<file path="config.mk">
export PLATFORM = ihp-sg13g2
export DESIGN_NAME = id_stage
export DESIGN_NICKNAME = d
export VERILOG_FILES = /design/src/rtl/id_stage_pkg.sv /design/src/rtl/id_decoder.sv /design/src/rtl/id_stage.sv
export SDC_FILE = /design/constraint.sdc
export NUM_CORES = 1
export LEC_CHECK = 0
export ABC_CLOCK_PERIOD_IN_PS = 6300
export CORE_ASPECT_RATIO = 1.4
export CORE_MARGIN = 25
export CORE_UTILIZATION = 35
export DETAILED_ROUTE_END_ITERATION = 8
export DONT_BUFFER_PORTS = 1
export PLACE_DENSITY = 0.57
export SYNTH_ARGS = -nofsm -noshare
export SYNTH_HDL_FRONTEND = slang
export SYNTH_SLANG_ARGS = --single-unit
</file>
<file path="constraint.sdc">
create_clock -name clk -period 6.3 [get_ports clk]
set_input_delay 0.63 -clock clk [delete_from_list [all_inputs] [get_ports clk]]
set_output_delay 0.63 -clock clk [all_outputs]
set_load 0.005 [all_outputs]
</file>
<file path="src/rtl/id_stage_pkg.sv">
// Shared decode constants, control-bit indices and decoded-entry layout for
// the decode stage and its pre-decoder.
package id_stage_pkg;

  localparam bit RestEn = 1'b1;

  localparam logic [5:0] OP_B     = 6'b010100;
  localparam logic [5:0] OP_BL    = 6'b010101;
  localparam logic [5:0] OP_JIRL  = 6'b010011;
  localparam logic [5:0] OP_BR_LO = 6'b010110;
  localparam logic [5:0] OP_BR_HI = 6'b011011;

  localparam logic [9:0] OP_LD_B   = 10'b0010100000;
  localparam logic [9:0] OP_LD_H   = 10'b0010100001;
  localparam logic [9:0] OP_LD_W   = 10'b0010100010;
  localparam logic [9:0] OP_ST_B   = 10'b0010100100;
  localparam logic [9:0] OP_ST_H   = 10'b0010100101;
  localparam logic [9:0] OP_ST_W   = 10'b0010100110;
  localparam logic [9:0] OP_ADDI_W = 10'b0000001010;

  localparam logic [6:0] OP_LU12I_W   = 7'b0001010;
  localparam logic [6:0] OP_PCADDU12I = 7'b0001110;

  localparam int CTRL_IS_B     = 0;
  localparam int CTRL_IS_BL    = 1;
  localparam int CTRL_IS_JIRL  = 2;
  localparam int CTRL_COND_BR  = 3;
  localparam int CTRL_IS_LOAD  = 4;
  localparam int CTRL_IS_STORE = 5;
  localparam int CTRL_INVALID  = 6;
  localparam int CTRL_RD_WE    = 7;

  localparam int ID_PC_LSB   = 72;
  localparam int ID_INST_LSB = 40;
  localparam int ID_IMM_LSB  = 8;
  localparam int ID_CTRL_LSB = 0;

  // Field order matches the id_bus layout, so an entry casts straight onto it.
  typedef struct packed {
    logic [31:0] pc;
    logic [31:0] inst;
    logic [31:0] imm;
    logic [7:0]  ctrl;
  } id_entry_t;

endpackage

</file>
<file path="src/rtl/id_decoder.sv">
// Combinational pre-decoder: classifies an instruction and extracts its
// sign-extended immediate.
module id_decoder
  import id_stage_pkg::*;
(
  input  logic [31:0] inst_i,
  output logic [31:0] imm_o,
  output logic [7:0]  ctrl_o
);

  logic [5:0] op6;
  logic [6:0] op7;
  logic [9:0] op10;
  logic is_b, is_bl, is_jirl, cond_br, is_load, is_store;
  logic is_addi, is_lu12i, is_pcadd, invalid, rd_we;

  assign op6  = inst_i[31:26];
  assign op7  = inst_i[31:25];
  assign op10 = inst_i[31:22];

  assign is_b     = (op6 == OP_B);
  assign is_bl    = (op6 == OP_BL);
  assign is_jirl  = (op6 == OP_JIRL);
  assign cond_br  = (op6 >= OP_BR_LO) && (op6 <= OP_BR_HI);
  assign is_load  = op10 inside {OP_LD_B, OP_LD_H, OP_LD_W};
  assign is_store = op10 inside {OP_ST_B, OP_ST_H, OP_ST_W};
  assign is_addi  = (op10 == OP_ADDI_W);
  assign is_lu12i = (op7 == OP_LU12I_W);
  assign is_pcadd = (op7 == OP_PCADDU12I);

  assign invalid = ~(is_b | is_bl | is_jirl | cond_br | is_load | is_store |
                     is_addi | is_lu12i | is_pcadd);
  // Branches without a link and stores never write a register.
  assign rd_we   = is_bl | is_jirl | is_load | is_addi | is_lu12i | is_pcadd;

  assign ctrl_o = {rd_we, invalid, is_store, is_load, cond_br, is_jirl, is_bl, is_b};

  // NOTE: every always_comb output gets a default first so no path infers a latch.
  always_comb begin
    imm_o = '0;
    if (is_b | is_bl) begin
      imm_o = {{4{inst_i[9]}}, inst_i[9:0], inst_i[25:10], 2'b00};
    end else if (cond_br | is_jirl) begin
      imm_o = {{14{inst_i[25]}}, inst_i[25:10], 2'b00};
    end else if (is_addi | is_load | is_store) begin
      imm_o = {{20{inst_i[21]}}, inst_i[21:10]};
    end else if (is_lu12i | is_pcadd) begin
      imm_o = {inst_i[24:5], 12'b0};
    end
  end

endmodule

</file>
<file path="src/rtl/id_stage.sv">
// Decode stage: 2-entry pre-decoded buffer between fetch and execute, with
// direct-jump (B/BL) resolution and a one-cycle redirect back to fetch.
module id_stage
  import id_stage_pkg::*;
#(
  parameter logic [31:0] RESET_PC = 32'h1C000000,
  parameter int          ID_BUS_W = 104
) (
  input  logic                clk,
  input  logic                reset,
  input  logic                if_valid,
  output logic                if_ready,
  input  logic [63:0]         if_bus,
  output logic                is_branch,
  output logic                flush,
  output logic [31:0]         dnpc,
  input  logic                ex_flush,
  output logic                id_valid,
  input  logic                id_ready,
  output logic [ID_BUS_W-1:0] id_bus
);

  logic [1:0]  count_q, count_d;
  logic        head_q, head_d;
  logic        tail_q, tail_d;
  logic        redir_q, redir_d;
  logic [31:0] dnpc_q, dnpc_d;
  id_entry_t   mem_q [2];
  id_entry_t   new_entry;
  logic        mem_we;
  logic        push, pop;
  logic [31:0] dec_imm;
  logic [7:0]  dec_ctrl;

  logic unused_reset_pc;
  assign unused_reset_pc = ^RESET_PC;

  id_decoder u_dec (
    .inst_i (if_bus[31:0]),
    .imm_o  (dec_imm),
    .ctrl_o (dec_ctrl)
  );

  assign new_entry = '{pc: if_bus[63:32], inst: if_bus[31:0], imm: dec_imm, ctrl: dec_ctrl};

  // Ready is register-only (plus reset) so execute's id_ready never reaches fetch.
  assign if_ready  = ~reset & (count_q < 2'd2) & ~redir_q;
  assign id_valid  = ~reset & (count_q != 2'd0);
  assign id_bus    = id_valid ? ID_BUS_W'(mem_q[head_q]) : '0;
  assign is_branch = ~reset & redir_q & ~ex_flush;
  assign flush     = is_branch;
  assign dnpc      = reset ? '0 : dnpc_q;

  assign push = if_valid & if_ready;
  assign pop  = id_valid & id_ready;

  always_comb begin
    count_d = count_q;
    head_d  = head_q;
    tail_d  = tail_q;
    redir_d = 1'b0;
    dnpc_d  = dnpc_q;
    mem_we  = 1'b0;
    if (ex_flush) begin
      count_d = '0;
      head_d  = 1'b0;
      tail_d  = 1'b0;
    end else begin
      if (push) begin
        mem_we = 1'b1;
        tail_d = ~tail_q;
        if (dec_ctrl[CTRL_IS_B] | dec_ctrl[CTRL_IS_BL]) begin
          redir_d = 1'b1;
          dnpc_d  = if_bus[63:32] + dec_imm;
        end
      end
      if (pop) head_d = ~head_q;
      case ({push, pop})
        2'b10:   count_d = count_q + 2'd1;
        2'b01:   count_d = count_q - 2'd1;
        default: count_d = count_q;
      endcase
    end
  end

  // NOTE: sequential state uses non-blocking assignments so every register
  // samples the pre-edge values regardless of block evaluation order.
  always_ff @(posedge clk) begin
    if (RestEn && reset) begin
      count_q <= '0;
      head_q  <= 1'b0;
      tail_q  <= 1'b0;
      redir_q <= 1'b0;
      dnpc_q  <= '0;
    end else begin
      count_q <= count_d;
      head_q  <= head_d;
      tail_q  <= tail_d;
      redir_q <= redir_d;
      dnpc_q  <= dnpc_d;
    end
  end

  // NOTE: entry storage is deliberately not reset; count gates every read.
  always_ff @(posedge clk) begin
    if (mem_we) mem_q[tail_q] <= new_entry;
  end

endmodule

</file>
== After elaboration in Yosys (flattened, before gate mapping) ==
Memory sizes are Yosys's and may differ from the RTL's. A register that Yosys moved wholly into a read port is not among the register bits.
Cells that the tools add are included.

* Register bits after elaboration: 37
* RAM bits: 208
* Input bits: 69
* Output and inout port bits: 140
* Logic and storage cells: 79
* Memories: 1

* Add/subtract/negate cells: 3
* Order comparisons: 3
* Equality and inequality tests: 14
* Muxes and demuxes: 14
* Bitwise operators: 31
* Reductions and logical operators: 8

{| class="wikitable"
|+ Memory list
! memory !! words !! bits a word !! read ports !! clocked after Yosys merged registers in !! write ports !! line !! RTL
|-
| mem_q || 2 || 104 || 1 || 1 || 1 || id_stage.sv:28 || <nowiki>id_entry_t mem_q [2];</nowiki>
|}

{| class="wikitable"
|+ Operator list
! cell !! count
|-
| 32-bit 2-to-1 mux || 5
|-
| 104-bit 2-to-1 mux || 1
|-
| 10-bit by 8-bit == test with 1-bit output (second input constant) || 6
|-
| 32-bit adder || 1
|-
| 6-bit by 5-bit == test with 1-bit output (second input constant) || 3
|-
| 1-bit bitwise OR || 17
|-
| 7-bit by 4-bit == test with 1-bit output (second input constant) || 2
|-
| 10-bit by 4-bit == test with 1-bit output (second input constant) || 1
|-
| 1-bit AND || 7
|-
| 1-bit 2-to-1 mux || 7
|-
| 1-bit NOT || 7
|-
| 6-bit by 5-bit >= comparator with 1-bit output (second input constant) || 1
|-
| 6-bit by 5-bit less-or-equal comparator with 1-bit output (second input constant) || 1
|-
| 3-bit nonzero test || 2
|-
| 2-bit case mux with 2 select lines || 1
|-
| 2-bit nonzero test || 2
|-
| 3-bit AND reduction || 1
|-
| 3-bit OR reduction || 1
|-
| 2-bit by 1-bit adder with 2-bit output (second input constant) || 1
|-
| 2-bit by 1-bit == test with 1-bit output (second input constant) || 1
|-
| 2-bit == test (second input constant) || 1
|-
| 2-bit less-than comparator (second input constant) || 1
|-
| 2-bit OR reduction || 1
|-
| 2-bit by 1-bit subtractor with 2-bit output (second input constant) || 1
|-
| 1-bit logical AND || 1
|}

== Longest topological paths before layout ==
Gate-level depths: netlist of run 1.

* Word-level depth: 10
* Depth in mapped cells: 19
* Gate-level depth less buffers: 14

== Cells and area by module ==
A second synthesis of run 1 with hierarchy kept.

* Cells, all modules: 1413
* Area, all modules: 24873.0 µm²

{| class="wikitable"
|+ By module, submodules not included
! module !! instances !! cells each !! area an instance (µm²) !! seq. area each (µm²)
|-
| id_stage || 1 || 1275 || 23610.5 || 12051.2
|-
| id_decoder || 1 || 138 || 1262.5 || 0.0
|}

== Worst setup path after synthesis of run 1 ==
Ideal clock, no wire load.

* Path kind: in2reg
* From: input port if_bus[26]
* To: register dnpc_q[19]
* Setup time: 128 ps
* Data arrival time: 2630 ps
* Required time: 6172 ps
* Slack: 3541 ps
* Stages on the path: 15
* Buffers on the path: 1
* Path through: buf_16 -> nor4_2 -> and2_1 -> o21ai_1 -> and3_2 -> nor4_2 -> nand4_1 -> nand4_1 -> a221oi_1 -> nor3_1 -> o21ai_1 -> a21o_1 -> a22oi_1 -> mux2_1 -> o21ai_1

* Longest elaborated chain between the ends: 8
* Elaborated cells between the ends (all ways): 28
* Classes of those cells: add/sub (1); order compare (2); eq/ne (12); mux (4); bitwise (5); reduce/logical (4)

{| class="wikitable"
|+ Ends and longest elaborated chain
! item !! line !! RTL
|-
| start: declaration || id_stage.sv:13 || <nowiki>input logic [63:0] if_bus,</nowiki>
|-
| 10-bit by 8-bit == test with 1-bit output || id_decoder.sv:25 || <nowiki>assign is_load = op10 inside {OP_LD_B, OP_LD_H, OP_LD_W};</nowiki>
|-
| 3-bit nonzero test || id_decoder.sv:25 ||
|-
| 1-bit bitwise OR (2 in a row) || id_decoder.sv:45 || <nowiki>end else if (is_addi | is_load | is_store) begin</nowiki>
|-
| 32-bit 2-to-1 mux || id_decoder.sv:45 ||
|-
| 32-bit 2-to-1 mux || id_decoder.sv:43 || <nowiki>end else if (cond_br | is_jirl) begin</nowiki>
|-
| 32-bit 2-to-1 mux || id_decoder.sv:41 || <nowiki>if (is_b | is_bl) begin</nowiki>
|-
| 32-bit adder || id_stage.sv:74 || <nowiki>dnpc_d = if_bus[63:32] + dec_imm;</nowiki>
|-
| end signal: assignment || id_stage.sv:100 || <nowiki>dnpc_q <= dnpc_d;</nowiki>
|-
| end: declaration || id_stage.sv:27 || <nowiki>logic [31:0] dnpc_q, dnpc_d;</nowiki>
|}

Several ways; a longest one is shown, not always the timed one.
A chain may end at the register's enable or synchronous reset.

== Final worst setup path of run 1 ==
* From: input port if_bus[23]
* To: register dnpc_q[30]

* Longest elaborated chain between the ends: 8
* Elaborated cells between the ends (all ways): 16
* Classes of those cells: add/sub (1); eq/ne (7); mux (4); bitwise (2); reduce/logical (2)

{| class="wikitable"
|+ Ends and longest elaborated chain
! item !! line
|-
| 10-bit by 8-bit == test with 1-bit output || id_decoder.sv:25
|-
| 3-bit nonzero test || id_decoder.sv:25
|-
| 1-bit bitwise OR (2 in a row) || id_decoder.sv:45
|-
| 32-bit 2-to-1 mux || id_decoder.sv:45
|-
| 32-bit 2-to-1 mux || id_decoder.sv:43
|-
| 32-bit 2-to-1 mux (*) || id_decoder.sv:41
|-
| 32-bit adder (*) || id_stage.sv:74
|}

Mark *: on every way between the ends. The rest lies on a longest branch, timed or not.

==> metrics, run 1 <==
post-CTS setup-driven buffer insertion count=0; Max VDD drop=3.08 mV; Simple-Gate Fraction of Synth Area=0.206; post-layout worst setup margin=around 3.3 ns; fin nets=1883; Largest delay share family, worst path=simple AND/OR/NAND/NOR gates; detailed placement HPWL=slightly above 50000 um; total leakage power=2780 nW; routed wl Metal4=1270 um; final count of pins violating max slew=0; run status=complete, no violations; number of maximum-capacitance constraint violations=0; dominant combinational cell family by area after synthesis=simple AND/OR/NAND/NOR gates; well tap count=0; I/O Pins=209; number of endpoints with negative hold slack in the final report=0; data arrival time of the worst path=3.16 ns; Req. time, crit path=6.43 ns; initial antenna violation count=0; depth of the worst register-to-register path=9; maximum number of pins on one net before global-route repair=40; mean post-synth cell area=16.1 um2; largest stage delay on the critical path=0.34 ns; final setup fails=0; pwr dens=148 nW/um2; number of DRC violations after detailed routing=0; setup repair after global routing missed its margin=false; type of the tightest min-delay check=reg -> reg; CTS hold repair buffers=0; area of the mapped netlist=25000 um2; Layout Skew=roughly 0.0070 ns; CTS resizes=0; worst hold stages=2; wire length of the first global-routing pass=approximately 89000 um; sort of element at the end of the critical path=flop; Starting Density=0.354; CTS Buf Count=40; average vias per placed instance=6.02; cell depth of the worst setup path=15; total detailed-routing wirelength=61700 um; Max Clk Rate=around 0.33 GHz; multiplexer area fraction after synthesis=0.0805; clock buffer depth=3; CP max-delay cell=nor4_1; die boundary height=366 um; worst-path maximum fanout=8; clock sinks=between 200 and 250; Setup TNS=0 ns; via count of the first global-routing pass=11140; total via count after detailed routing=10921; length of routed Metal3 wiring=27000 um; worst-path cell chain=nor2b_2, nand4_1, a21o_1, buf_1, nand3_1, a21o_1, a22oi_1, o21ai_1, nor4_1, or3_1, nand4_1, a21oi_1, a221oi_1, xnor2_1, o21ai_1; wire length per cell after detailed routing=34.0 um; total of flip-flops plus latches after synthesis=246; Slew Limit Headroom=0.712; period utilization=0.481; cell at the root of the clock tree=buf_16; grt total ovfl=0; GR Util All Layers=0.0792; fraction of final layout cells with drive strength greater than 1=0.0364; count of buffering cells on the critical path with inverters included=1; Die X=276 um; overall power=4.16 mW; number of distinct standard cells referenced by the synthesized netlist=just over 40; startpoint type of the worst setup path=input pin; Clock Pin Slew Worst Setup and Hold Paths=0.02 ns; actual transition at the worst max-transition pin=0.722 ns; number of max-fanout violations in the final report=0; floorplan die area=101000 um2; clock latency of the later-clocked register in the worst-skew pair=0.27 ns; first-pass detailed-route iteration total=5; synth-to-layout area growth=12.6%; share of the synthesized area in compound gates (AO/OA/AOI/OAI)=0.138; sequential cell area fraction in the yosys report=0.482; cells after synthesis=between 1500 and 2000; Core Region=slightly above 70000 um2; Rows=83; yosys synthesis warning count=1; worst-case setup slack after placement=around 3.0 ns; DRT iter0 DRCs=between 500 and 600; xor and xnor fraction of the mapped netlist area=0.0308; maximum level of the CTS H-tree=3; diode count=0; Metal2 wire length=33300 um; Min Clock Period, post-route=between 3 and 4 ns; IO buf count=0; Placer Congestion=0.531; clock tree from TritonCTS=done; primary flip-flop cell chosen by synthesis mapping=dfrbpq_1; critical path class=in -> reg; count of nets left with antenna violations after detail routing=0
[cell usage after synthesis (2+ instances only)]
master    count  area, um2
and3_1        5       63.5
nor2b_1     148       1340
buf_2        15        136
nand3_1      35        318
inv_2         4       29.0
a221oi_1     16        232
buf_16        3        136
nor2_2        2       21.8
buf_1       111        806
nand2_1     153       1110
and4_1        6       87.1
a21oi_2       6       87.1
or2_1         7       63.5
a21o_1       21        267
nand2b_1     13        118
and2_1       19        172
a22oi_1      21        228
o21ai_1     146       1320
xor2_1        8        116
nand2_2       3       32.7
buf_8         7        165
dfrbpq_1    246      12100
inv_1        29        158
nor3_1       26        236
nor4_1        3       32.7
nor4_2        3       65.3
nand3b_1      3       38.1
and3_2        2       25.4
mux2_1      111       2010
xnor2_1      45        653
or3_1         3       38.1
or4_1         3       43.5
nand4_1      16        174
nor2_1      154       1120
a21oi_1     146       1320
buf_4         8        116
[through the flow]
| step | hold slack, ns | util | instances | instance area, um2 |
|---|---|---|---|---|
| 4_1_cts | 0.280 | 0.399 | 1814 | 28200 |
| 3_3_place_gp | 0.271 | 0.372 | 1772 | 26300 |
| 3_5_place_dp | 0.274 | 0.372 | 1772 | 26300 |
| 5_1_grt | 0.290 | 0.399 | 1814 | 28200 |
| 2_1_floorplan | 0.260 | - | 1797 | 26800 |
| 6_report | 0.277 | 0.399 | 1814 | 28200 |
[placed cells by master, fill, tap and decap left out, types with 16 or more instances in the layout]
master	count
dfrbpq_1	246
tiehi	246
nor2_1	154
nand2_1	153
nor2b_1	148
o21ai_1	146
a21oi_1	146
buf_1	119
mux2_1	111
xnor2_1	45
buf_16	41
nand3_1	35
inv_1	29
nor3_1	26
a21o_1	21
a22oi_1	21
and2_1	19
nand4_1	16
a221oi_1	16
[final cells by class]
| cell class | instances | area [um2] |
|---|---|---|
| clock buffer | 41 | 1860 |
| clock inverter | 1 | 7.26 |
| sequential | 246 | 12100 |
| timing repair buffer | 119 | 864 |
| multi-input combinational | 1128 | 11400 |
| fill | 4414 | 42500 |
| tie | 246 | 1790 |
| inverter | 33 | 187 |
[routing by layer]
| layer | track usage | part of all wire | up-vias |
|---|---|---|---|
| Metal1 | - | - | 5710 |
| Metal2 | 0.197 | 0.54 | 5037 |
| Metal3 | 0.126 | 0.44 | 168 |
| Metal4 | 0.00217 | 0.021 | 6 |
| Metal5 | 0 | 0.0010 | - |
[path summary, 6_finish.rpt]
| check | startpoint | to | slack, ns |
|---|---|---|---|
| worst min-delay path | mem_q[0][27]$_DFFE_PP_ | mem_q[0][27]$_DFFE_PP_ | 0.28 |
| worst max-delay path | if_bus[23] | dnpc_q[30]$_SDFFE_PP0P_ | 3.27 |
| worst min register to register | mem_q[0][27]$_DFFE_PP_ | mem_q[0][27]$_DFFE_PP_ | 0.28 |
| worst max register to register | count_q[1]$_SDFFE_PP0P_ | mem_q[0][46]$_DFFE_PP_ | 3.69 |
[cell families (layout without fill, tap and decap cells)]
kind of cell              Yosys count  in the layout
and+or+nand+nor                   608            608
AOI/OAI and AO/OA                 356            356
DFF                               246            246
buffers and inverters             177            194
muxes                             111            111
xor gates and xnor gates           53             53
other                               1            246
[report_power, final]
part           internal (mW)  total, mW  switching [mW]
Sequential              2.35       2.40          0.0561
Clock                  0.948       1.43           0.482
Combinational          0.156      0.320           0.163
Total                   3.45       4.16           0.702
[worst reg2reg max path, stage delays in order (launching register included)]
cell	delay, ns
dfrbpq_1	0.20
nor3_1	0.23
nand2_1	0.24
nor3_1	0.34
buf_1	0.29
buf_1	0.22
buf_1	0.21
buf_1	0.26
buf_1	0.27
mux2_1	0.21
[registers in the layout (all words and copies together) (netlist names), named ones only]
register / cells
head_q: 1
tail_q: 1
dnpc_q: 32
mem_q: 208
redir_q: 1
count_q: 2
(Power assumes the default switching activity.)
==> run 2: changes to the inputs <==
--- a/config.mk
+++ b/config.mk
@@ -5,13 +5,14 @@
 export SDC_FILE = /design/constraint.sdc
 export NUM_CORES = 1
 export LEC_CHECK = 0
-export ABC_CLOCK_PERIOD_IN_PS = 6300
+export ABC_AREA = 1
+export ABC_CLOCK_PERIOD_IN_PS = 2550
 export CORE_ASPECT_RATIO = 1.4
 export CORE_MARGIN = 25
 export CORE_UTILIZATION = 35
 export DETAILED_ROUTE_END_ITERATION = 8
 export DONT_BUFFER_PORTS = 1
-export PLACE_DENSITY = 0.57
+export PLACE_DENSITY = 0.59
 export SYNTH_ARGS = -nofsm -noshare
 export SYNTH_HDL_FRONTEND = slang
 export SYNTH_SLANG_ARGS = --single-unit
==> constraint.sdc (replaced) <==
create_clock -name clk -period 2.55 [get_ports clk]
set_input_delay 0.255 -clock clk [delete_from_list [all_inputs] [get_ports clk]]
set_output_delay 0.255 -clock clk [all_outputs]
set_load 0.005 [all_outputs]
==> metrics, run 2 <==
yosys synthesis warning count=1; type of the tightest min-delay check=in -> reg; clock latency of the later-clocked register in the worst-skew pair=0.27 ns; sort of element at the end of the critical path=flop; clock buffer depth=3; average vias per placed instance=5.43; fin nets=2171; Core Region=approximately 67000 um2; top post-synthesis cells by area=dfrbpq_1 51%, a21oi_1 11%, nor2_1 10%; critical path class=in -> reg; area of the mapped netlist=approximately 24000 um2; I/O Pins=209; Max Clk Rate=0.357 GHz; number of distinct standard cells referenced by the synthesized netlist=34; via count of the first global-routing pass=11511; Sequential cell area=12100 um2; library cell appearing most often on the critical path=nand2_2; period utilization=1.10; share of the synthesized area in the top cell type=0.506; Slew Limit Headroom=0.850; first-pass detailed-route iteration total=4; cells after synthesis=1631; detailed placement HPWL=48800 um; number of max-fanout violations in the final report=0; primary flip-flop cell chosen by synthesis mapping=dfrbpq_1; IO buf count=0; CP max-delay cell=nand3_1; final setup fails=7; clock tree from TritonCTS=done; number of DRC violations after detailed routing=0; mean post-synth cell area=14.6 um2; cell type with the largest total area after synthesis=dfrbpq_1; fraction of final layout cells with drive strength greater than 1=0.0714; Placer Congestion=around 0.53; Die X=270 um; clock sinks=246; # fillers=4263; DRT iter0 DRCs=553; wire length of the first global-routing pass=~86000 um; diode count=0; sequential cell area fraction in the yosys report=0.506; highest routed metal layer=Metal5; setup repair after global routing missed its margin=true; largest registers=mem_q (208), dnpc_q (32), count_q (2); Setup TNS=-1.15 ns; maximum level of the CTS H-tree=3; Reg-to-Reg Start=count_q[1]$_SDFFE_PP0P_; floorplan die area=96900 um2; routed wl Metal4=892 um; CTS Buf Count=40; worst-path maximum fanout=7; GR Util All Layers=0.0794; pwr dens=367 nW/um2; Metal2 wire length=30600 um; most used standard cell by instance count after synthesis=nor2_1; overall power=~11 mW; crit path from=if_bus[27]; data arrival time of the worst path=between 2 and 3 ns; footprint of the multi-input gates=10200 um2; total detailed-routing wirelength=a little under 60000 um; startpoint type of the worst setup path=input pin; total of flip-flops plus latches after synthesis=246; final count of pins violating max slew=0; Clock Pin Slew Worst Setup and Hold Paths=0.02 ns; most frequent cells in the layout=329 x nor2_1, 286 x a21oi_1, 278 x buf_1, 246 x dfrbpq_1, 246 x tiehi; Fin Hold WS=~0.10 ns; run status=finished with violations; register with the most flip-flops=mem_q; count of buffering cells on the critical path with inverters included=1; number of endpoints with negative hold slack in the final report=0; Min Clock Period, post-route=~2.8 ns; Max VDD drop=16.9 mV; number of maximum-capacitance constraint violations=0; synth-to-layout area growth=21.0%; Req. time, crit path=2.70 ns; failing checks=negative setup slack; Layout Skew=0.00679 ns; largest stage delay on the critical path=0.15 ns; post-route core utilization=0.428; grt total ovfl=0; most frequent standard cell in the layout excluding fill and tap cells=nor2_1; final std cells w/o fill=2102; maximum number of pins on one net before global-route repair=36; CTS hold repair buffers=0; total via count after detailed routing=11410; count of nets left with antenna violations after detail routing=0; Largest delay share family, worst path=simple AND/OR/NAND/NOR gates; post-layout worst setup margin=-0.253 ns; wire length per cell after detailed routing=27.9 um; Rows=81; length of routed Metal3 wiring=between 20000 and 30000 um; start point of the worst hold path=if_bus[10]; actual transition at the worst max-transition pin=about 0.38 ns; well tap count=0; post-placement cell count=2044; total leakage power=2530 nW; Starting Density=0.354; cell types with the highest counts after synthesis=330 x nor2_1, 289 x a21oi_1, 246 x dfrbpq_1; initial antenna violation count=0; die boundary height=359 um; cell at the root of the clock tree=buf_16; number of flip-flops in the largest register=208
run 2: cell count changes after synthesis, moves of 14 or more:
cell | before | now
a21o_1 | 21 | 1
nand2_2 | 3 | 51
a21oi_1 | 146 | 289
inv_1 | 29 | 98
buf_1 | 111 | 97
o21ai_1 | 146 | 85
nor3_1 | 26 | 8
mux2_1 | 111 | 5
nor2_1 | 154 | 330
nand2_1 | 153 | 132
nand3_1 | 35 | 20
xnor2_1 | 45 | 16
run 2: metrics by stage:
stage / instance area [um2] / setup slack, ns
CTS: 28700 / -0.149
floorplan: 25600 / -0.233
global placement: 26800 / -0.412
detailed placement: 26800 / -0.468
finish: 28800 / -0.253
global route: 28800 / -0.523
run 2: path summary, 6_finish.rpt:
kind | end | slack, ns | cells after the start
max | dnpc_q[31]$_SDFFE_PP0P_ | -0.25 | 37
min | mem_q[0][50]$_DFFE_PP_ | 0.10 | 2
max reg2reg | mem_q[1][86]$_DFFE_PP_ | 0.74 | 9
min reg2reg | mem_q[1][72]$_DFFE_PP_ | 0.29 | 2
run 2: layout make-up:
| class | instances | share of cell area |
|---|---|---|
| Sequential cell | 246 | 0.419 |
| Multi-Input combinational cell | 1168 | 0.356 |
| Timing Repair Buffer | 293 | 0.0758 |
| Clock buffer | 41 | 0.0646 |
| Tie cell | 246 | 0.0620 |
| Inverter | 107 | 0.0228 |
| Clock inverter | 1 | 0.000252 |
run 2: cells by family (layout without fill, tap and decap cells):
kind of cell | after synthesis | after routing | share of synthesized area
compound gates | 401 | 401 | 0.157
xor+xnor | 26 | 26 | 0.0159
buf+inv | 216 | 442 | 0.0651
flops | 246 | 246 | 0.506
mux | 5 | 5 | 0.00381
other cells | 1 | 246 | 0.000305
simple gates | 736 | 736 | 0.252
run 2: timing repair:
item / 4_1_cts / 5_1_grt
setup buffers: 9 / 9
endpoints found under the setup margin: 6 / 11
gates resized for setup: 1 / 7
pin swaps: 3 / 13
run 2: where the power goes:
group	switching, mW	internal (mW)
clock network	1.19	2.34
logic	0.535	0.417
registers	0.170	5.92
total	1.90	8.68
run 2: routing by layer:
layer | track usage | up-vias
Metal5 | 0 | -
Metal4 | 0.000356 | 2
Metal3 | 0.131 | 131
Metal2 | 0.192 | 5120
Metal1 | - | 6157
run 2: worst register-to-register path, delay by kind of cell, from the launching register on:
kind | cells | stage delay (ns)
flops | 1 | 0.18
buf+inv | 4 | 0.73
simple gates | 4 | 0.65
compound gates | 1 | 0.10
